[src/rtl/axi4_lite_pkg.sv]
`default_nettype none
// ============================================================================
// Module   : axi4_lite_pkg
// Brief    : Shared AXI4-Lite response codes, FSM state types, strobe merge.
// Revision : 1.0
// ============================================================================
package axi4_lite_pkg;

  localparam int MAX_DATA_WIDTH = 64;
  localparam int MAX_STRB_WIDTH = MAX_DATA_WIDTH / 8;

  typedef enum logic [1:0] {
    OKAY   = 2'b00,
    EXOKAY = 2'b01,
    SLVERR = 2'b10,
    DECERR = 2'b11
  } resp_t;

  typedef enum logic {
    RD_IDLE = 1'b0,
    RD_RESP = 1'b1
  } rd_state_t;

  typedef enum logic {
    SLOT_EMPTY = 1'b0,
    SLOT_HELD  = 1'b1
  } slot_state_t;

  // Operates at the widest supported bus; callers cast to their own width.
  function automatic logic [MAX_DATA_WIDTH-1:0] strb_merge(
    input logic [MAX_DATA_WIDTH-1:0] old_val,
    input logic [MAX_DATA_WIDTH-1:0] new_val,
    input logic [MAX_STRB_WIDTH-1:0] strb
  );
    logic [MAX_DATA_WIDTH-1:0] merged;
    for (int b = 0; b < MAX_STRB_WIDTH; b++) begin
      merged[b*8 +: 8] = strb[b] ? new_val[b*8 +: 8] : old_val[b*8 +: 8];
    end
    return merged;
  endfunction

endpackage
`default_nettype wire

[src/rtl/axi4_lite_if.sv]
`default_nettype none
// ============================================================================
// Module   : axi4_lite_if
// Brief    : AXI4-Lite bus bundle with manager (master) and subordinate views.
// Revision : 1.0
// ============================================================================
interface axi4_lite_if #(
  parameter int ADDRESS_WIDTH = 32,
  parameter int DATA_WIDTH    = 32
);

  logic [ADDRESS_WIDTH-1:0]  awaddr;
  logic                      awvalid;
  logic                      awready;
  logic [2:0]                awprot;
  logic [DATA_WIDTH-1:0]     wdata;
  logic [DATA_WIDTH/8-1:0]   wstrb;
  logic                      wvalid;
  logic                      wready;
  logic [1:0]                bresp;
  logic                      bvalid;
  logic                      bready;
  logic [ADDRESS_WIDTH-1:0]  araddr;
  logic                      arvalid;
  logic                      arready;
  logic [2:0]                arprot;
  logic [DATA_WIDTH-1:0]     rdata;
  logic [1:0]                rresp;
  logic                      rvalid;
  logic                      rready;

  modport master (
    output awaddr, awvalid, awprot, wdata, wstrb, wvalid, bready,
           araddr, arvalid, arprot, rready,
    input  awready, wready, bresp, bvalid, arready, rdata, rresp, rvalid
  );

  modport slave (
    input  awaddr, awvalid, awprot, wdata, wstrb, wvalid, bready,
           araddr, arvalid, arprot, rready,
    output awready, wready, bresp, bvalid, arready, rdata, rresp, rvalid
  );

endinterface
`default_nettype wire

[src/rtl/axi4_lite_wr_capture.sv]
`default_nettype none
// ============================================================================
// Module   : axi4_lite_wr_capture
// Brief    : Independent AW/W slot capture joined into a single commit strobe.
// Revision : 1.0
// ============================================================================
module axi4_lite_wr_capture
  import axi4_lite_pkg::*;
#(
  parameter int ADDRESS_WIDTH = 32,
  parameter int DATA_WIDTH    = 32
) (
  input  logic                     aclk,
  input  logic                     aresetn,
  input  logic [ADDRESS_WIDTH-1:0] awaddr,
  input  logic                     awvalid,
  output logic                     awready,
  input  logic [DATA_WIDTH-1:0]    wdata,
  input  logic [DATA_WIDTH/8-1:0]  wstrb,
  input  logic                     wvalid,
  output logic                     wready,
  input  logic                     bvalid,
  input  logic                     bready,
  output logic                     commit,
  output logic [ADDRESS_WIDTH-1:0] commit_addr,
  output logic [DATA_WIDTH-1:0]    commit_data,
  output logic [DATA_WIDTH/8-1:0]  commit_strb
);

  slot_state_t aw_state, aw_next;
  slot_state_t w_state,  w_next;
  logic        release_slots;
  logic        bvalid_next;

  // Slots stay HELD while the response is outstanding so the join fires once.
  assign commit        = (aw_state == SLOT_HELD) && (w_state == SLOT_HELD) && !bvalid;
  assign release_slots = bvalid && bready;
  assign bvalid_next   = commit || (bvalid && !bready);

  always_comb begin
    aw_next = aw_state;
    w_next  = w_state;
    if (release_slots) begin
      aw_next = SLOT_EMPTY;
      w_next  = SLOT_EMPTY;
    end else begin
      if (aw_state == SLOT_EMPTY && awvalid && awready) aw_next = SLOT_HELD;
      if (w_state == SLOT_EMPTY && wvalid && wready)    w_next  = SLOT_HELD;
    end
  end

  always_ff @(posedge aclk or negedge aresetn) begin
    if (!aresetn) begin
      aw_state    <= SLOT_EMPTY;
      w_state     <= SLOT_EMPTY;
      awready     <= 1'b0;
      wready      <= 1'b0;
      commit_addr <= '0;
      commit_data <= '0;
      commit_strb <= '0;
    end else begin
      aw_state <= aw_next;
      w_state  <= w_next;
      awready  <= (aw_next == SLOT_EMPTY) && !bvalid_next;
      wready   <= (w_next == SLOT_EMPTY) && !bvalid_next;
      if (aw_state == SLOT_EMPTY && awvalid && awready) commit_addr <= awaddr;
      if (w_state == SLOT_EMPTY && wvalid && wready) begin
        commit_data <= wdata;
        commit_strb <= wstrb;
      end
    end
  end

endmodule
`default_nettype wire

[src/rtl/axi4_lite_regfile.sv]
`default_nettype none
// ============================================================================
// Module   : axi4_lite_regfile
// Brief    : AXI4-Lite register file with byte strobes, read-only mask, errors.
// Revision : 1.0
// ============================================================================
module axi4_lite_regfile
  import axi4_lite_pkg::*;
#(
  parameter int                           ADDRESS_WIDTH = 32,
  parameter int                           DATA_WIDTH    = 32,
  parameter int                           NUM_REGS      = 8,
  parameter logic [NUM_REGS-1:0]          RO_MASK       = '0,
  parameter logic [DATA_WIDTH-1:0]        RESET_VALUE   = '0
) (
  input  logic                           aclk,
  input  logic                           aresetn,
  axi4_lite_if.slave                     axi,
  output logic [NUM_REGS*DATA_WIDTH-1:0] reg_q,
  output logic [NUM_REGS-1:0]            wr_pulse,
  input  logic [NUM_REGS*DATA_WIDTH-1:0] hw_rdata
);

  localparam int STRB_WIDTH = DATA_WIDTH / 8;
  localparam int LSB        = $clog2(STRB_WIDTH);
  localparam int IDX_W      = $clog2(NUM_REGS);

  logic [DATA_WIDTH-1:0]    regs [NUM_REGS];
  logic                     commit;
  logic [ADDRESS_WIDTH-1:0] commit_addr;
  logic [DATA_WIDTH-1:0]    commit_data;
  logic [STRB_WIDTH-1:0]    commit_strb;

  axi4_lite_wr_capture #(
    .ADDRESS_WIDTH (ADDRESS_WIDTH),
    .DATA_WIDTH    (DATA_WIDTH)
  ) u_wr_capture (
    .aclk        (aclk),
    .aresetn     (aresetn),
    .awaddr      (axi.awaddr),
    .awvalid     (axi.awvalid),
    .awready     (axi.awready),
    .wdata       (axi.wdata),
    .wstrb       (axi.wstrb),
    .wvalid      (axi.wvalid),
    .wready      (axi.wready),
    .bvalid      (axi.bvalid),
    .bready      (axi.bready),
    .commit      (commit),
    .commit_addr (commit_addr),
    .commit_data (commit_data),
    .commit_strb (commit_strb)
  );

  logic [IDX_W-1:0]      w_idx;
  logic                  w_in_range;
  logic                  w_en;
  logic [DATA_WIDTH-1:0] w_merged;

  assign w_idx      = commit_addr[LSB +: IDX_W];
  assign w_in_range = (commit_addr[ADDRESS_WIDTH-1:LSB+IDX_W] == '0);
  assign w_en       = commit && w_in_range && !RO_MASK[w_idx];
  assign w_merged   = DATA_WIDTH'(strb_merge(MAX_DATA_WIDTH'(regs[w_idx]),
                                             MAX_DATA_WIDTH'(commit_data),
                                             MAX_STRB_WIDTH'(commit_strb)));

  // Read-only slots hold zero; their readable value comes from hw_rdata.
  always_ff @(posedge aclk or negedge aresetn) begin
    if (!aresetn) begin
      for (int i = 0; i < NUM_REGS; i++) begin
        regs[i] <= RO_MASK[i] ? '0 : RESET_VALUE;
      end
    end else if (w_en) begin
      regs[w_idx] <= w_merged;
    end
  end

  for (genvar i = 0; i < NUM_REGS; i++) begin : g_flat
    assign reg_q[i*DATA_WIDTH +: DATA_WIDTH] = regs[i];
  end

  always_ff @(posedge aclk or negedge aresetn) begin
    if (!aresetn) begin
      axi.bvalid <= 1'b0;
      axi.bresp  <= OKAY;
      wr_pulse   <= '0;
    end else begin
      axi.bvalid <= commit || (axi.bvalid && !axi.bready);
      wr_pulse   <= w_en ? (NUM_REGS'(1) << w_idx) : '0;
      if (commit) begin
        if (!w_in_range)          axi.bresp <= DECERR;
        else if (RO_MASK[w_idx])  axi.bresp <= SLVERR;
        else                      axi.bresp <= OKAY;
      end
    end
  end

  rd_state_t             rd_state;
  logic [IDX_W-1:0]      r_idx;
  logic                  r_in_range;
  logic [DATA_WIDTH-1:0] r_data;
  resp_t                 r_resp;

  always_comb begin
    r_idx      = axi.araddr[LSB +: IDX_W];
    r_in_range = (axi.araddr[ADDRESS_WIDTH-1:LSB+IDX_W] == '0);
    r_data     = '0;
    r_resp     = DECERR;
    if (r_in_range) begin
      r_resp = OKAY;
      r_data = RO_MASK[r_idx] ? hw_rdata[r_idx*DATA_WIDTH +: DATA_WIDTH] : regs[r_idx];
    end
  end

  always_ff @(posedge aclk or negedge aresetn) begin
    if (!aresetn) begin
      rd_state    <= RD_IDLE;
      axi.arready <= 1'b0;
      axi.rvalid  <= 1'b0;
      axi.rdata   <= '0;
      axi.rresp   <= OKAY;
    end else begin
      case (rd_state)
        RD_IDLE: begin
          if (axi.arvalid && axi.arready) begin
            rd_state    <= RD_RESP;
            axi.arready <= 1'b0;
            axi.rvalid  <= 1'b1;
            axi.rdata   <= r_data;
            axi.rresp   <= r_resp;
          end else begin
            axi.arready <= 1'b1;
          end
        end
        RD_RESP: begin
          if (axi.rready) begin
            rd_state    <= RD_IDLE;
            axi.arready <= 1'b1;
            axi.rvalid  <= 1'b0;
          end
        end
        default: rd_state <= RD_IDLE;
      endcase
    end
  end

  logic unused_ok;
  assign unused_ok = ^{axi.awprot, axi.arprot, axi.araddr[LSB-1:0], commit_addr[LSB-1:0]};

endmodule
`default_nettype wire
[src/flat_wrapper.sv]
// flat-port wrapper written by rule: the top's interface ports become plain ports
module axi4_lite_regfile_flat import axi4_lite_pkg::*;
#(
  parameter int                           ADDRESS_WIDTH = 32,
  parameter int                           DATA_WIDTH    = 32,
  parameter int                           NUM_REGS      = 8,
  parameter logic [NUM_REGS-1:0]          RO_MASK       = '0,
  parameter logic [DATA_WIDTH-1:0]        RESET_VALUE   = '0
)
  (aclk, aresetn, reg_q, wr_pulse, hw_rdata, axi_awaddr, axi_awvalid, axi_awprot, axi_wdata, axi_wstrb, axi_wvalid, axi_bready, axi_araddr, axi_arvalid, axi_arprot, axi_rready, axi_awready, axi_wready, axi_bresp, axi_bvalid, axi_arready, axi_rdata, axi_rresp, axi_rvalid);
  axi4_lite_if #(.ADDRESS_WIDTH(ADDRESS_WIDTH), .DATA_WIDTH(DATA_WIDTH)) axi_i ();
  input  logic aclk;
  input  logic aresetn;
  output logic [NUM_REGS*DATA_WIDTH-1:0] reg_q;
  output logic [NUM_REGS-1:0] wr_pulse;
  input  logic [NUM_REGS*DATA_WIDTH-1:0] hw_rdata;
  input wire logic [$bits(axi_i.awaddr)-1:0] axi_awaddr;
  input wire logic [$bits(axi_i.awvalid)-1:0] axi_awvalid;
  input wire logic [$bits(axi_i.awprot)-1:0] axi_awprot;
  input wire logic [$bits(axi_i.wdata)-1:0] axi_wdata;
  input wire logic [$bits(axi_i.wstrb)-1:0] axi_wstrb;
  input wire logic [$bits(axi_i.wvalid)-1:0] axi_wvalid;
  input wire logic [$bits(axi_i.bready)-1:0] axi_bready;
  input wire logic [$bits(axi_i.araddr)-1:0] axi_araddr;
  input wire logic [$bits(axi_i.arvalid)-1:0] axi_arvalid;
  input wire logic [$bits(axi_i.arprot)-1:0] axi_arprot;
  input wire logic [$bits(axi_i.rready)-1:0] axi_rready;
  output wire logic [$bits(axi_i.awready)-1:0] axi_awready;
  output wire logic [$bits(axi_i.wready)-1:0] axi_wready;
  output wire logic [$bits(axi_i.bresp)-1:0] axi_bresp;
  output wire logic [$bits(axi_i.bvalid)-1:0] axi_bvalid;
  output wire logic [$bits(axi_i.arready)-1:0] axi_arready;
  output wire logic [$bits(axi_i.rdata)-1:0] axi_rdata;
  output wire logic [$bits(axi_i.rresp)-1:0] axi_rresp;
  output wire logic [$bits(axi_i.rvalid)-1:0] axi_rvalid;
  assign axi_i.awaddr = axi_awaddr;
  assign axi_i.awvalid = axi_awvalid;
  assign axi_i.awprot = axi_awprot;
  assign axi_i.wdata = axi_wdata;
  assign axi_i.wstrb = axi_wstrb;
  assign axi_i.wvalid = axi_wvalid;
  assign axi_i.bready = axi_bready;
  assign axi_i.araddr = axi_araddr;
  assign axi_i.arvalid = axi_arvalid;
  assign axi_i.arprot = axi_arprot;
  assign axi_i.rready = axi_rready;
  assign axi_awready = axi_i.awready;
  assign axi_wready = axi_i.wready;
  assign axi_bresp = axi_i.bresp;
  assign axi_bvalid = axi_i.bvalid;
  assign axi_arready = axi_i.arready;
  assign axi_rdata = axi_i.rdata;
  assign axi_rresp = axi_i.rresp;
  assign axi_rvalid = axi_i.rvalid;
  axi4_lite_regfile #(.ADDRESS_WIDTH(ADDRESS_WIDTH), .DATA_WIDTH(DATA_WIDTH), .NUM_REGS(NUM_REGS), .RO_MASK(RO_MASK), .RESET_VALUE(RESET_VALUE)) u_core (.aclk(aclk), .aresetn(aresetn), .axi(axi_i), .reg_q(reg_q), .wr_pulse(wr_pulse), .hw_rdata(hw_rdata));
endmodule
[config.mk]
export PLATFORM = ihp-sg13g2
export DESIGN_NAME = axi4_lite_regfile_flat
export DESIGN_NICKNAME = d
export VERILOG_FILES = /design/src/rtl/axi4_lite_pkg.sv /design/src/rtl/axi4_lite_if.sv /design/src/rtl/axi4_lite_wr_capture.sv /design/src/rtl/axi4_lite_regfile.sv /design/src/flat_wrapper.sv
export SDC_FILE = /design/constraint.sdc
export NUM_CORES = 1
export LEC_CHECK = 0
export BUFFER_PORTS_ARGS = -buffer_cell sg13g2_buf_2
export CORE_ASPECT_RATIO = 0.8
export CORE_MARGIN = 20
export CORE_UTILIZATION = 45
export CTS_BUF_LIST = sg13g2_buf_8 sg13g2_buf_16
export CTS_CLUSTER_SIZE = 7
export DETAILED_ROUTE_END_ITERATION = 8
export GPL_ROUTABILITY_DRIVEN = 0
export PLACE_DENSITY = 0.71
export SYNTH_ARGS = -nofsm -noshare
export SYNTH_HDL_FRONTEND = slang
export SYNTH_HIERARCHICAL = 1
export SYNTH_SLANG_ARGS = --single-unit
[constraint.sdc]
create_clock -name aclk -period 1.54 [get_ports aclk]
set_clock_uncertainty 0.05 [all_clocks]
set_input_delay 0.077 -clock aclk [delete_from_list [all_inputs] [get_ports aclk]]
set_output_delay 0.077 -clock aclk [all_outputs]
set_load 0.05 [all_outputs]
==> metrics.yaml, run 1 <==
metal2_length_um: 51300
min_path_type: "in2reg"
route.detailed.drc: 0
clock-sinks: 372
syn_area_um2: 36600
yosys_warnings: 5
end_kind: "flip-flop"
status: "finished with violations"
timing.fmax_mhz: 603
htreeDepth: 3
clk_pin_slew_ps: 20
grt_overflow_total: 0
nFillCells: 3738
worstPathArrival_ps: 1770
violations: "negative setup slack"
grt_pass1_wl_um: 152000
cts_buffer_depth: 3
finalHoldViolCount: 0
routed_wl_um: 110000
ir_drop_uv: 8980
cts-buffers-inserted: 63
antenna_cells: 0
clkLatencyLatePin_ps: 290
grt_setup_unrepaired: "true"
power_leakage_nw: 2440
syn2layout_area_growth_pct: 33.0
dpl.hpwl_um: 85500
die_h_um: 295
grt_max_degree: 9
dr.pass1.iters: 5
wl_metal4_um: 3340
core_region_area_um2: 79500
clock-root-buffer: "buf_16"
die_area_um2: 106000
taps: 0
wl_metal3_um: 55100
worstPathMaxFanout: 8
max_slew_margin: 0.861
die_x_um: 359
fin_crit_ps: 1660
vias: 16700
layout-drive-gt1-share: 0.503
cellPowerDensity_nw_per_um2: 659
setup_tns_ps: -5340
syn_inst: 1706
avgSynthCellArea_um2: 21.5
slew_violations: 0
drv_fanout: 0
setup_viol: 178
path_class: "reg2reg"
avgRoutedWirePerCell_um: 44.1
worstMarginPinSlew_ps: 349
first_global_vias: 17300
cp-start-kind: "flip-flop"
vias_per_cell: 6.72
groute.usage.overall: 0.130
synth_fp_nets: 2075
fin_area_um2: 48700
cts_tree: "built"
first_iter_violations: 1080
worstHoldPathCells: 3
rows: 66
worstPathRequired_ps: 1650
period_share: 1.08
reg2reg_depth: 10
drtAntennaViolNets: 0
antenna_found_initial: 1
placed_cell_area_um2: 43000
final_nets: 2859
portBuffers: 407
maxCapViolations: 0
pin_count: 674
fin_ws_ps: -118
start_util: 0.461
per-stage QoR:
step                hold slack, ps  std cells  total power, mW  utilization  setup WS [ps]
floorplan                      104       1706             19.9            -           67.6
global placement               199       2325             22.3        0.540           -161
detailed placement             202       2325             22.4        0.540           -211
CTS                           1.72       2482             31.9        0.606          -84.3
global route                  30.5       2492             32.8        0.613           -224
finish                        54.4       2492             32.1        0.613           -118
layout make-up:
| class | count | area, um^2 | share of cell area |
|---|---|---|---|
| clock buffer | 66 | 2990 | 0.0615 |
| clock inverter | 1 | 5.44 | 0.000112 |
| inverter | 7 | 38.1 | 0.000782 |
| multi-input combinational | 1159 | 15900 | 0.326 |
| sequential | 372 | 18200 | 0.374 |
| timing repair buffer | 887 | 11600 | 0.238 |
registers in the layout, summed over array words and instances, names as in the netlist:
name and flops:
u_core/reg_q 256, u_core/axi.rdata 32, u_core/u_wr_capture/commit_data 32, u_core/u_wr_capture/commit_addr 30
u_core/wr_pulse 8, u_core/u_wr_capture/commit_strb 4, u_core/axi.arready 1, u_core/axi.bresp 1
u_core/axi.bvalid 1, u_core/axi.rresp 1, u_core/axi.rvalid 1, u_core/rd_state 1
u_core/u_wr_capture/aw_state 1, u_core/u_wr_capture/awready 1, u_core/u_wr_capture/w_state 1, u_core/u_wr_capture/wready 1
what timing repair did:
item | in CTS | in global routing
hold buffers | 71 | 0
endpoints found under the hold margin | 76 | 0
setup buffers | 19 | 11
pin swaps | 103 | 26
gates resized for setup | 82 | 42
endpoints found under the setup margin | 256 | 261
placed cells by master, fill, tap and decap left out, types with 34 or more instances in the layout:
cell type      count
mux4_1            66
dlygate4sd3_1     71
buf_8             95
dfrbpq_1         369
buf_2            497
buf_1            152
nor2b_1           34
mux2_1           159
buf_16           115
nor2_2           238
o21ai_1           94
nor2_1           100
a21oi_1           43
a22oi_1           59
nand2_1           39
a21oi_2          252
power breakdown:
part / switching [mW] / internal, mW
logic: 4.43 / 3.39
registers: 0.526 / 14.4
clock network: 3.10 / 6.22
metal layers:
layer | vias to the layer above | track usage | share of wire
Metal1 | 7996 | - | -
Metal3 | 541 | 0.237 | 0.50
Metal2 | 8180 | 0.287 | 0.47
Metal4 | 17 | 0.00247 | 0.030
Metal5 | - | 0.000162 | 0.0014
worst max-delay path, stage by stage, from the launching register on:
cell	delay [ps]
dfrbpq_1	190
nor4_2	150
nand4_1	260
buf_8	160
buf_1	80
nor4_2	170
buf_2	130
buf_4	130
buf_8	110
nor2_2	40
a21oi_2	60
final timing paths:
path,startpoint,end,slack [ps]
min in group asynchronous,aresetn,u_core/u_wr_capture/commit_data[18],360
worst max-delay path,u_core/u_wr_capture/commit_addr[20],u_core/reg_q[146],-120
worst max register to register,u_core/u_wr_capture/commit_addr[20],u_core/reg_q[146],-120
worst min register to register,u_core/axi.rdata[30],u_core/axi.rdata[30],230
max in group asynchronous,aresetn,u_core/reg_q[8],470
worst min-delay path,axi_awvalid,u_core/u_wr_capture/awready,50
Power figures use the tool's default switching activity.
==> run 2, diff against run 1 <==
- GPL_TIMING_DRIVEN: unset -> 0
- RECOVER_POWER: unset -> 100
==> metrics.yaml, run 2 (same netlist as run 1, synthesis figures left out) <==
status: "finished with violations"  # unchanged
violations: "negative setup slack"  # unchanged
route.detailed.drc: 0  # unchanged
cp-start-kind: "flip-flop"  # unchanged
worstPathMaxFanout: 8  # unchanged
dr.pass1.iters: 5  # unchanged
whs_endpoint: "u_core/axi.rdata[1]"  # was u_core/u_wr_capture/awready
vias: 18000  # was 16700
htreeDepth: 3  # unchanged
portBuffers: 404  # was 407
stdcell_count: 2560  # was 2492
reg2reg_depth: 11  # was 10
end_kind: "flip-flop"  # unchanged
antenna_found_initial: 0  # was 1
worstPathRequired_ps: 1650  # about the same
first_iter_violations: 1452  # was 1080
first_global_vias: 17900  # was 17300
maxCapViolations: 0  # unchanged
worstPathArrival_ps: 1940  # was 1770 ps
die_h_um: 295  # unchanged
nFillCells: 3658  # was 3738
drv_fanout: 0  # unchanged
power_leakage_nw: 2360  # was 2440 nW
holdCritStartpoint: "axi_araddr[2]"  # was axi_awvalid
final_nets: 2927  # was 2859
path_class: "reg2reg"  # unchanged
worstMarginPinSlew_ps: 608  # was 349 ps
final_common_cell: "buf_1"  # was buf_2
die_x_um: 359  # unchanged
timing.hold.ws_ps: 42.9  # was 54.4 ps
final_cell_mix: "buf_1, dfrbpq_1, a21oi_2"  # was buf_2, dfrbpq_1, a21oi_2
grt_pass1_wl_um: 173000  # was 152000 um
slew_violations: 0  # unchanged
grt_overflow_total: 0  # unchanged
vias_per_cell: 7.04  # was 6.72
period_share: 1.19  # was 1.08
grt_setup_unrepaired: "true"  # unchanged
pin_count: 674  # unchanged
p_total_mw: 33.4  # was 32.1 mW
largest_reg_flops: 256  # unchanged
drtAntennaViolNets: 0  # unchanged
groute.usage.overall: 0.154  # was 0.130
fin_ws_ps: -288  # was -118 ps
cts_tree: "built"  # unchanged
antenna_cells: 0  # unchanged
finalHoldViolCount: 0  # unchanged
critical_path.slowest_cell: "nand4_1"  # unchanged
r2r_start: "u_core/u_wr_capture/commit_addr[17]"  # was u_core/u_wr_capture/commit_addr[20]
timing.fmax_mhz: 547  # was 603 MHz
clkLatencyLatePin_ps: 290  # about the same
cellPowerDensity_nw_per_um2: 658  # was 659 nW/um^2
dpl.hpwl_um: 99600  # was 85500 um
worstHoldPathCells: 4  # was 3
max_slew_margin: 0.757  # was 0.861
cts-buffers-inserted: 63  # unchanged
rows: 66  # unchanged
cts_buffer_depth: 3  # unchanged
reg2reg_to: "u_core/reg_q[213]"  # was u_core/reg_q[146]
clock-root-buffer: "buf_16"  # unchanged
dp.cells: 2298  # was 2325
grt_max_degree: 9  # unchanged
min_path_type: "in2reg"  # unchanged
crit_chain: "nor4_2 -> nand4_1 -> buf_4 -> buf_16 -> buf_4 -> nor4_2 -> buf_2 -> buf_8 -> buf_16 -> nor2_2 -> a21oi_2"  # was nor4_2 -> nand4_1 -> buf_8 -> buf_1 -> nor4_2 -> buf_2 -> buf_4 -> buf_8 -> nor2_2 -> a21oi_2
setup_viol: 310  # was 178
routed_wl_um: 131000  # was 110000 um
layout-drive-gt1-share: 0.402  # was 0.503
clk_pin_slew_ps: 20  # about the same
setup_tns_ps: -63470  # was -5340 ps
crit_path_max_incr_delay_ps: 320  # was 260 ps
rrSetupSlack_ps: -290  # was -120 ps
taps: 0  # unchanged
core_region_area_um2: 79500  # unchanged
clock-sinks: 372  # unchanged
syn2layout_area_growth_pct: 38.6  # was 33.0%
start_util: 0.461  # unchanged
ir_drop_uv: 7740  # was 8980 uV
fin_crit_ps: 1830  # was 1660 ps
die_area_um2: 106000  # unchanged
avgRoutedWirePerCell_um: 51.0  # was 44.1 um
[run 2: cell types whose count changed in the layout (fill, tap and decap cells not counted), sizes merged]
cell and change:
buf +67, dlygate4sd3 +1
[run 2: worst max path at each step]
stage,start,cells after the start,end
2_1_floorplan,u_core/axi.bvalid,7,u_core/reg_q[11]
3_3_place_gp,aresetn,1,u_core/axi.rdata[23]
3_5_place_dp,u_core/u_wr_capture/commit_addr[3],12,u_core/reg_q[122]
4_1_cts,u_core/u_wr_capture/commit_addr[11],10,u_core/reg_q[246]
5_1_grt,u_core/u_wr_capture/commit_addr[17],11,u_core/reg_q[20]
6_report,u_core/u_wr_capture/commit_addr[17],11,u_core/reg_q[213]
[run 2: area by class of cell]
class,instances,area (um^2),area share
Buffer,161,3040,0.0599
Clock buffer,66,2990,0.0590
Multi-Input combinational cell,1159,15900,0.314
Timing Repair Buffer,794,10500,0.207
Inverter,7,39.9,0.000786
Clock inverter,1,5.44,0.000107
Sequential cell,372,18200,0.359
[run 2: metal layers]
metal / GRT usage / wire length [um] / vias to the layer above
Metal4: 0.0137 / 8700 / 37
Metal3: 0.277 / 64800 / 894
Metal1: - / - / 8150
Metal2: 0.327 / 56500 / 8935
Metal5: 0.00123 / 583 / -
[run 2: power breakdown]
part | internal, mW | switching, mW
Clock | 6.22 | 3.18
Combinational | 3.78 | 5.23
Sequential | 14.4 | 0.555
Total | 24.4 | 8.97
[run 2: timing repair]
item | 4_1_cts | 5_1_grt
hold buffers | 72 | 0
pin swaps | 72 | 40
resized for setup | 399 | 116
setup buffers | 89 | 48
endpoints found under the setup margin | 316 | 290
endpoints found under the hold margin | 75 | 0
[run 2: critical path: cells and delay by family, from the launching register on]
family / cells / cell delay, ps
flops: 1 / 180
simple gates: 4 / 720
buf+inv: 6 / 670
compound gates: 1 / 70
[run 2: through the flow]
stage | area (um^2) | util | setup WS, ps
floorplan | 36600 | - | 67.6
global route | 50800 | 0.639 | -365
finish | 50800 | 0.639 | -288
detailed placement | 41700 | 0.524 | -1190
CTS | 50000 | 0.628 | -184
global placement | 40300 | 0.507 | -3570
==> run 3, diff against run 2 <==
- BUFFER_PORTS_ARGS: -buffer_cell sg13g2_buf_2 -> unset
- DONT_BUFFER_PORTS: unset -> 1
- PLACE_DENSITY: 0.71 -> unset
==> metrics.yaml, run 3 (same netlist as run 1, synthesis figures left out) <==
route.detailed.drc: 0  # unchanged
crit_buf_inv: 9  # was 6
fin_ws_ps: -209  # was -288 ps
vias_per_cell: 7.74  # was 7.04
setup_tns_ps: -26790  # was -63470 ps
grt_pass1_wl_um: 165000  # was 173000 um
clk_pin_slew_ps: 20  # about the same
ir_drop_uv: 11200  # was 7740 uV
cts_buffer_depth: 3  # unchanged
avgRoutedWirePerCell_um: 60.1  # was 51.0 um
path_class: "reg2reg"  # unchanged
drtAntennaViolNets: 0  # unchanged
layout-drive-gt1-share: 0.446  # was 0.402
drv_fanout: 0  # unchanged
largest_reg_flops: 256  # unchanged
grt_setup_unrepaired: "true"  # unchanged
end_kind: "flip-flop"  # unchanged
worstPathRequired_ps: 1660  # was 1650 ps
nFillCells: 3699  # was 3658
grt_overflow_total: 0  # unchanged
reg2reg_depth: 13  # was 11
first_iter_violations: 1231  # was 1452
p_total_mw: 33.6  # was 33.4 mW
pin_count: 674  # unchanged
clock-sinks: 372  # unchanged
die_area_um2: 106000  # unchanged
cellPowerDensity_nw_per_um2: 712  # was 658 nW/um^2
core_region_area_um2: 79500  # unchanged
first_global_vias: 15800  # was 17900
post-route-util: 0.593  # was 0.639
dpl.hpwl_um: 94100  # was 99600 um
final_cell_mix: "dfrbpq_1, a21oi_2, nor2_2"  # was buf_1, dfrbpq_1, a21oi_2
timing.fmax_mhz: 572  # was 547 MHz
cp-start-kind: "flip-flop"  # unchanged
final_nets: 2448  # was 2927
crit_path_max_incr_delay_ps: 210  # was 320 ps
timing.hold.ws_ps: -96.5  # was 42.9 ps
power_leakage_nw: 2570  # was 2360 nW
vias: 16100  # was 18000
maxCapViolations: 0  # unchanged
start_util: 0.461  # unchanged
taps: 0  # unchanged
worstMarginPinSlew_ps: 662  # was 608 ps
violations: "negative hold slack, negative setup slack"  # was negative setup slack
finalHoldViolCount: 127  # was 0
min_path_type: "in2async"  # was in2reg
status: "finished with violations"  # unchanged
clkLatencyLatePin_ps: 290  # about the same
placed_cell_area_um2: 37500  # was 41700 um^2
worstPathMaxFanout: 8  # unchanged
antenna_found_initial: 0  # unchanged
portBuffers: 0  # was 404
crit_cells: 13  # was 11
routed_wl_um: 125000  # was 131000 um
die_x_um: 359  # unchanged
dp_slack_ps: -1240  # was -1190 ps
fin_crit_ps: 1750  # was 1830 ps
slew_violations: 0  # unchanged
antenna_cells: 0  # unchanged
r2r_start: "u_core/u_wr_capture/commit_addr[4]"  # was u_core/u_wr_capture/commit_addr[17]
max_slew_margin: 0.736  # was 0.757
dp.cells: 1829  # was 2298
dr.pass1.iters: 5  # unchanged
crit_path_start: "u_core/u_wr_capture/commit_addr[4]"  # was u_core/u_wr_capture/commit_addr[17]
path_delay_family: "buffers and inverters"  # was simple AND/OR/NAND/NOR gates
syn2layout_area_growth_pct: 28.8  # was 38.6%
cts_tree: "built"  # unchanged
htreeDepth: 3  # unchanged
critical_path.slowest_cell: "dfrbpq_2"  # was nand4_1
clock-root-buffer: "buf_16"  # unchanged
fin_area_um2: 47200  # was 50800 um^2
grt_max_degree: 373  # was 9
final_common_cell: "dfrbpq_1"  # was buf_1
period_share: 1.14  # was 1.19
rows: 66  # unchanged
die_h_um: 295  # unchanged
path_common_cell: "buf_8"
groute.usage.overall: 0.148  # was 0.154
cts-buffers-inserted: 63  # unchanged
setup_viol: 305  # was 310
stdcell_count: 2081  # was 2560
crit_chain: "buf_8 -> buf_4 -> buf_8 -> nand3b_1 -> buf_8 -> buf_8 -> nor4_2 -> buf_2 -> buf_8 -> buf_16 -> buf_16 -> nor2_2 -> a21oi_2"  # was nor4_2 -> nand4_1 -> buf_4 -> buf_16 -> buf_4 -> nor4_2 -> buf_2 -> buf_8 -> buf_16 -> nor2_2 -> a21oi_2
worstPathArrival_ps: 1870  # was 1940 ps
[run 3: cell count changes in the layout (fill, tap and decap cells not counted), sizes merged]
cell	delta
dlygate4sd3	+2
buf	-481
[run 3: metal layers]
layer	GRT usage	vias up	wire, um
Metal1	-	7177	-
Metal2	0.310	8159	54500
Metal3	0.277	754	64000
Metal4	0.00704	27	6070
Metal5	0.00142	-	497
[run 3: power breakdown]
group,internal (mW),switching [mW]
combinational,4.05,5.04
clock,6.22,3.19
sequential,14.4,0.645
[run 3: final timing paths]
| check | to | slack (ps) |
|---|---|---|
| min in group aclk | u_core/axi.rdata[3] | 120 |
| max | u_core/reg_q[167] | -210 |
| max in group asynchronous | u_core/reg_q[249] | 1070 |
| min reg2reg | u_core/u_wr_capture/commit_addr[16] | 260 |
| max reg2reg | u_core/reg_q[167] | -210 |
| min | u_core/u_wr_capture/commit_data[14] | -100 |
[run 3: cell type report]
class,count,area [um^2],area share
buffer,165,3190,0.0675
clock buffer,66,2990,0.0635
clock inverter,1,5.44,0.000115
inverter,7,43.5,0.000923
multi-input combinational,1159,15900,0.338
sequential,372,18200,0.387
timing repair buffer,311,6770,0.143
[run 3: timing repair]
item / 4_1_cts / 5_1_grt
endpoints found under the hold margin: 77 / 0
setup buffers: 80 / 39
hold buffers: 74 / 0
gates cloned: 0 / 0
pin swaps: 60 / 62
gates resized for setup: 395 / 116
endpoints found under the setup margin: 329 / 290
